===== src/rtl/dcache.sv =====
// dcache: direct-mapped, write-back, write-allocate data cache between the MEM stage and the RAM arbiter.
// One-word lines; on halt every dirty line is written back to RAM before flushed is raised.
module dcache #(
    parameter int SETS = 16
) (
    input  logic        CLK,
    input  logic        nRST,
    input  logic        dmemREN,
    input  logic        dmemWEN,
    input  logic [31:0] dmemaddr,
    input  logic [31:0] dmemstore,
    input  logic        halt,
    output logic        dhit,
    output logic [31:0] dmemload,
    output logic        flushed,
    output logic        ramREN,
    output logic        ramWEN,
    output logic [31:0] ramaddr,
    output logic [31:0] ramstore,
    input  logic [31:0] ramload,
    input  logic        ramwait
);

    localparam int IDX_W = $clog2(SETS);
    localparam int TAG_W = 30 - IDX_W;
    localparam logic [IDX_W-1:0] LAST_IDX = IDX_W'(SETS - 1);

    typedef enum logic [2:0] {
        IDLE   = 3'd0,
        WB     = 3'd1,
        FILL   = 3'd2,
        FLUSH  = 3'd3,
        HALTED = 3'd4
    } state_t;

    state_t            state_r;
    state_t            next_state_s;
    logic [IDX_W-1:0]  cnt_r;
    logic [SETS-1:0]   valid_r;
    logic [SETS-1:0]   dirty_r;
    logic [TAG_W-1:0]  tag_r  [SETS];
    logic [31:0]       data_r [SETS];

    logic [IDX_W-1:0]  idx_s;
    logic [TAG_W-1:0]  req_tag_s;
    logic              req_s;
    logic              hit_s;
    logic              victim_dirty_s;
    logic              flush_dirty_s;
    logic              ram_done_s;
    logic              flush_step_s;
    logic              write_hit_s;
    logic              unused_s;

    assign idx_s          = dmemaddr[1+IDX_W:2];
    assign req_tag_s      = dmemaddr[31:2+IDX_W];
    assign req_s          = dmemREN | dmemWEN;
    assign hit_s          = valid_r[idx_s] && (tag_r[idx_s] == req_tag_s);
    assign victim_dirty_s = valid_r[idx_s] & dirty_r[idx_s];
    assign flush_dirty_s  = valid_r[cnt_r] & dirty_r[cnt_r];
    assign ram_done_s     = ~ramwait;
    // A clean line in the flush walk advances without touching RAM.
    assign flush_step_s   = (state_r == FLUSH) && (!flush_dirty_s || ram_done_s);
    assign write_hit_s    = (state_r == IDLE) && !halt && dmemWEN && hit_s;
    assign unused_s       = ^dmemaddr[1:0];

    assign dmemload = data_r[idx_s];
    assign flushed  = (state_r == HALTED);

    // State register
    always_ff @(posedge CLK or negedge nRST) begin
        if (!nRST) begin
            state_r <= IDLE;
        end else begin
            state_r <= next_state_s;
        end
    end

    // Flush line counter
    always_ff @(posedge CLK or negedge nRST) begin
        if (!nRST) begin
            cnt_r <= {IDX_W{1'b0}};
        end else if (state_r == IDLE && halt) begin
            cnt_r <= {IDX_W{1'b0}};
        end else if (flush_step_s) begin
            cnt_r <= cnt_r + {{(IDX_W-1){1'b0}}, 1'b1};
        end else begin
            cnt_r <= cnt_r;
        end
    end

    // Next-state logic
    always_comb begin
        next_state_s = state_r;
        case (state_r)
            IDLE: begin
                if (halt) begin
                    next_state_s = FLUSH;
                end else if (req_s && !hit_s) begin
                    if (victim_dirty_s) begin
                        next_state_s = WB;
                    end else begin
                        next_state_s = FILL;
                    end
                end else begin
                    next_state_s = IDLE;
                end
            end
            WB: begin
                if (ram_done_s) begin
                    next_state_s = FILL;
                end else begin
                    next_state_s = WB;
                end
            end
            FILL: begin
                if (ram_done_s) begin
                    next_state_s = IDLE;
                end else begin
                    next_state_s = FILL;
                end
            end
            FLUSH: begin
                if (flush_step_s && (cnt_r == LAST_IDX)) begin
                    next_state_s = HALTED;
                end else begin
                    next_state_s = FLUSH;
                end
            end
            HALTED: begin
                next_state_s = HALTED;
            end
            default: begin
                next_state_s = IDLE;
            end
        endcase
    end

    // Output decode: pipeline handshake and RAM request
    always_comb begin
        dhit     = 1'b0;
        ramREN   = 1'b0;
        ramWEN   = 1'b0;
        ramaddr  = 32'd0;
        ramstore = 32'd0;
        case (state_r)
            IDLE: begin
                if (!halt && req_s && hit_s) begin
                    dhit = 1'b1;
                end else begin
                    dhit = 1'b0;
                end
            end
            WB: begin
                ramWEN   = 1'b1;
                ramaddr  = {tag_r[idx_s], idx_s, 2'b00};
                ramstore = data_r[idx_s];
            end
            FILL: begin
                ramREN  = 1'b1;
                ramaddr = {dmemaddr[31:2], 2'b00};
            end
            FLUSH: begin
                if (flush_dirty_s) begin
                    ramWEN   = 1'b1;
                    ramaddr  = {tag_r[cnt_r], cnt_r, 2'b00};
                    ramstore = data_r[cnt_r];
                end else begin
                    ramWEN   = 1'b0;
                end
            end
            HALTED: begin
                dhit = 1'b0;
            end
            default: begin
                dhit = 1'b0;
            end
        endcase
    end

    // Line storage: write hits, fills and write-back clean-up
    always_ff @(posedge CLK or negedge nRST) begin
        if (!nRST) begin
            valid_r <= {SETS{1'b0}};
            dirty_r <= {SETS{1'b0}};
            for (int i = 0; i < SETS; i++) begin
                tag_r[i]  <= {TAG_W{1'b0}};
                data_r[i] <= 32'd0;
            end
        end else begin
            case (state_r)
                IDLE: begin
                    if (write_hit_s) begin
                        data_r[idx_s]  <= dmemstore;
                        dirty_r[idx_s] <= 1'b1;
                    end
                end
                WB: begin
                    if (ram_done_s) begin
                        dirty_r[idx_s] <= 1'b0;
                    end
                end
                FILL: begin
                    if (ram_done_s) begin
                        data_r[idx_s]  <= ramload;
                        tag_r[idx_s]   <= req_tag_s;
                        valid_r[idx_s] <= 1'b1;
                        dirty_r[idx_s] <= 1'b0;
                    end
                end
                FLUSH: begin
                    if (flush_dirty_s && ram_done_s) begin
                        dirty_r[cnt_r] <= 1'b0;
                    end
                end
                default: begin
                end
            endcase
        end
    end

endmodule


===== config.mk =====
export PLATFORM = asap7
export DESIGN_NAME = dcache
export DESIGN_NICKNAME = d
export VERILOG_FILES = /design/src/rtl/dcache.sv
export SDC_FILE = /design/constraint.sdc
export NUM_CORES = 2
export LEC_CHECK = 0
export ABC_CLOCK_PERIOD_IN_PS = 1036
export BUFFER_PORTS_ARGS = -buffer_cell BUFx4_ASAP7_75t_R
export CORE_ASPECT_RATIO = 2
export CORE_MARGIN = 1.2
export CORE_UTILIZATION = 60
export CORNER = TC
export CTS_BUF_LIST = BUFx4_ASAP7_75t_R BUFx8_ASAP7_75t_R
export DETAILED_ROUTE_END_ITERATION = 8
export GPL_TIMING_DRIVEN = 0
export PLACE_DENSITY = 0.79
export RECOVER_POWER = 25
export SYNTH_ARGS = -nofsm -noshare
export SYNTH_HDL_FRONTEND = slang
export SYNTH_SLANG_ARGS = --single-unit

===== constraint.sdc =====
# times in ps, capacitances in fF
create_clock -name CLK -period 1036 [get_ports CLK]
set_input_delay 310.8 -clock CLK [delete_from_list [all_inputs] [get_ports CLK]]
set_output_delay 310.8 -clock CLK [all_outputs]
set_load 3 [all_outputs]

==> flow_summary.toml <==
[run_status]
outcome = "finished with violations"
violations = "max-capacitance violations, max-slew violations, negative setup slack"

[logic_synthesis]
synth_cell_types = 45
netlist_instances = 7650
synth_area_leaders = "DFFASRHQNx1 38%, OA211x2 10%, AO21x1 9.5%"
synth-seq-cells = 967
synth_common_cells = "1042 x AO21x1, 1034 x NAND2x1, 967 x DFFASRHQNx1, 862 x OA211x2, 745 x INVx1"
synth-main-ff-cell = "DFFASRHQNx1"
synth_top_area_share_pct = 38.2
yosysTopAreaCell = "DFFASRHQNx1"
synthArstFlopShare_pct = 100
synth.avg_cell_area_um2 = 0.125
yosys_warnings = 1
ys_seq_area_share_pct = 38.2
netlist_area_um2 = 959
synth.most_common_cell = "AO21x1"

[layout]
layout.nets = 9052
stdcell_area_um2 = 1080
syn_to_final_growth_pct = 12.6
drive_gt1_share_pct = 32.3
n_antenna_cell = 0

[setup_path]
crit_path_end = "dhit"
critPathLaunch = "dmemaddr[3]"
rr_endpoint = "data_r[120]"
reg2reg_slack_ps = 382
worstReg2RegStart = "tag_r[415]"
start_kind = "input port"
required_ps = 725
worstSetupPathType = "in2out"
arrival_ps = 743
r2r_cells = 13
crit_path_max_fanout = 10
end_kind = "primary output"

[placement]
place_congestion = 0.840
pre_cts_ws_ps = -146
post_dp_cell_area_um2 = 1040
place_hpwl_um = 36000
portBuffers = 185

[sta]
slew_viol_final = 663
setup_violations = 17
tightest_slew_ps = 673
period_minus_slack_ps = 1053
rsz0062_at_grt = "yes"
fin_crit_sh_pct = 102
fmax_mhz = 949
fin_ws_ps = -17.3
timing.final.hold_violations = 0
slew-limit-headroom_pct = -110
finClkSkew_ps = 16.6

[grt]
grt.m3_usage_pct = 56.2
m4_usage_pct = 10.2
grt_start_max_net_pins = 120
busiest_layer = "M3"
grt_use_m2_pct = 44.0
grt_overflow_total = 0
first_global_vias = 78400
track_usage_pct = 29.6
grt_pass1_wl_um = 59700

[drt]
avgRoutedWirePerCell_um = 4.85
num_vias = 92600
routed_via_density = 9.70
wirelength_um = 46300
drc = 0
drtPass1Iterations = 7
ant_nets = 0
drtIter0Drc = 3499

[die]
die_area_um2 = 1810
die_x_um = 30.7
ios = 202
row_count = 208
die_h_um = 58.9
core_area_um2 = 1580
start_util_pct = 60.6

[clock_network]
cts_tree = "done"
cts_buffer_depth = 3
cts_buffers = 104
cts_root_buf = "BUFx8"
clkTransAtPathRegs_ps = 16
clock_sinks = 967
h-tree-depth = 3
insertion_delay_ps = 118
ctsHoldBuffers = 0

[power]
ir_worst_vdd_v = 0.00216
power_density_nw_per_um2 = 6820
p_leak_nw = 794

[worst_hold_path]
whs_path_depth = 1
hold_path_class = "reg2reg"

[flow_run]
cap_violations = 3
## critical path, cell delays in order
cell and delay [ps]:
BUFx12f 16, BUFx6f 25, AND2x2 47, AO221x1 43
OA22x2 28, OA211x2 52, AO221x1 46, OR4x1 45
BUFx6f 21, OR3x1 37, NOR2x1 26, BUFx6f 24
## worst min path at each step
stage	start	endpoint	slack, ps
global placement	valid_r[2]	valid_r[2]	56
floorplan	valid_r[10]	valid_r[10]	54
global route	valid_r[10]	valid_r[10]	58
CTS	valid_r[10]	valid_r[10]	56
detailed placement	valid_r[10]	valid_r[10]	56
finish	valid_r[6]	valid_r[6]	57
## report_power, final
| group | internal [mW] | total, mW | switching (mW) |
|---|---|---|---|
| clock | 0.491 | 0.915 | 0.424 |
| sequential | 1.84 | 2.33 | 0.489 |
| combinational | 1.84 | 4.12 | 2.28 |
## flip-flops by register name, indices dropped and copies added, names as in the netlist
| name | cells |
|---|---|
| dirty_r | 16 |
| cnt_r | 4 |
| valid_r | 16 |
| data_r | 512 |
| state_r | 3 |
| tag_r | 416 |
## layer usage
metal	part of all wire, %	wire (um)
M5	19	8820
M7	2.6	1220
M2	18	8470
M6	0.69	319
M4	16	7220
M3	44	20300
## cell usage in the layout, fill, tap and decap left out, types with 38 or more instances in the layout
| master | instances |
|---|---|
| DFFASRHQNx1 | 967 |
| BUFx6f | 59 |
| INVx1 | 742 |
| NAND2x1 | 1031 |
| AOI21x1 | 178 |
| AO32x1 | 38 |
| TIEHIx1 | 967 |
| OR3x1 | 355 |
| BUFx2 | 578 |
| BUFx4 | 210 |
| AO21x1 | 1031 |
| BUFx3 | 88 |
| OA211x2 | 862 |
| NOR2x1 | 369 |
| AND2x2 | 256 |
| AND3x1 | 289 |
| OA21x2 | 515 |
| BUFx8 | 135 |
## area by class of cell
type / count / area (um^2)
repair buffers: 230 / 25.1
flip-flops and latches: 967 / 367
multi-input cells: 5180 / 503
clock inverters: 19 / 1.24
tie cells: 969 / 42.4
plain buffers: 752 / 67.3
fillers: 8905 / 503
inverters: 746 / 32.8
clock buffers: 163 / 26.5
well taps: 521 / 15.2
## repair_timing
item                       in CTS  in global routing
setup endpoints to repair      82                 26
pin swaps                      30                 19
setup buffers                  28                  4
gates cloned                    4                  0
gates resized for setup       300                 43
## kinds of logic after synthesis
kind of cell           after synthesis  share of synthesized area (%)
buffers and inverters             1501                           9.42
flip-flops                         967                           38.2
AND/OR/NAND/NOR                   2432                           22.5
XOR/XNOR                             7                          0.117
other                                2                        0.00912
AO/OA/AOI/OAI                     2741                           29.8
## stage by stage
stage	utilization, %	cells	hold WS (ps)	setup TNS [ps]	power (mW)
finish	68.3	9547	57.1	-88.0	7.37
global route	68.3	9547	57.9	-8.29	7.40
CTS	68.3	9543	56.4	-1.19	7.16
detailed placement	65.7	9332	56.5	-7219	6.26
global placement	65.4	9323	56.2	-203036	6.23
floorplan	-	8617	53.9	0	5.24
Note: power is estimated with default switching activity, not from simulation.
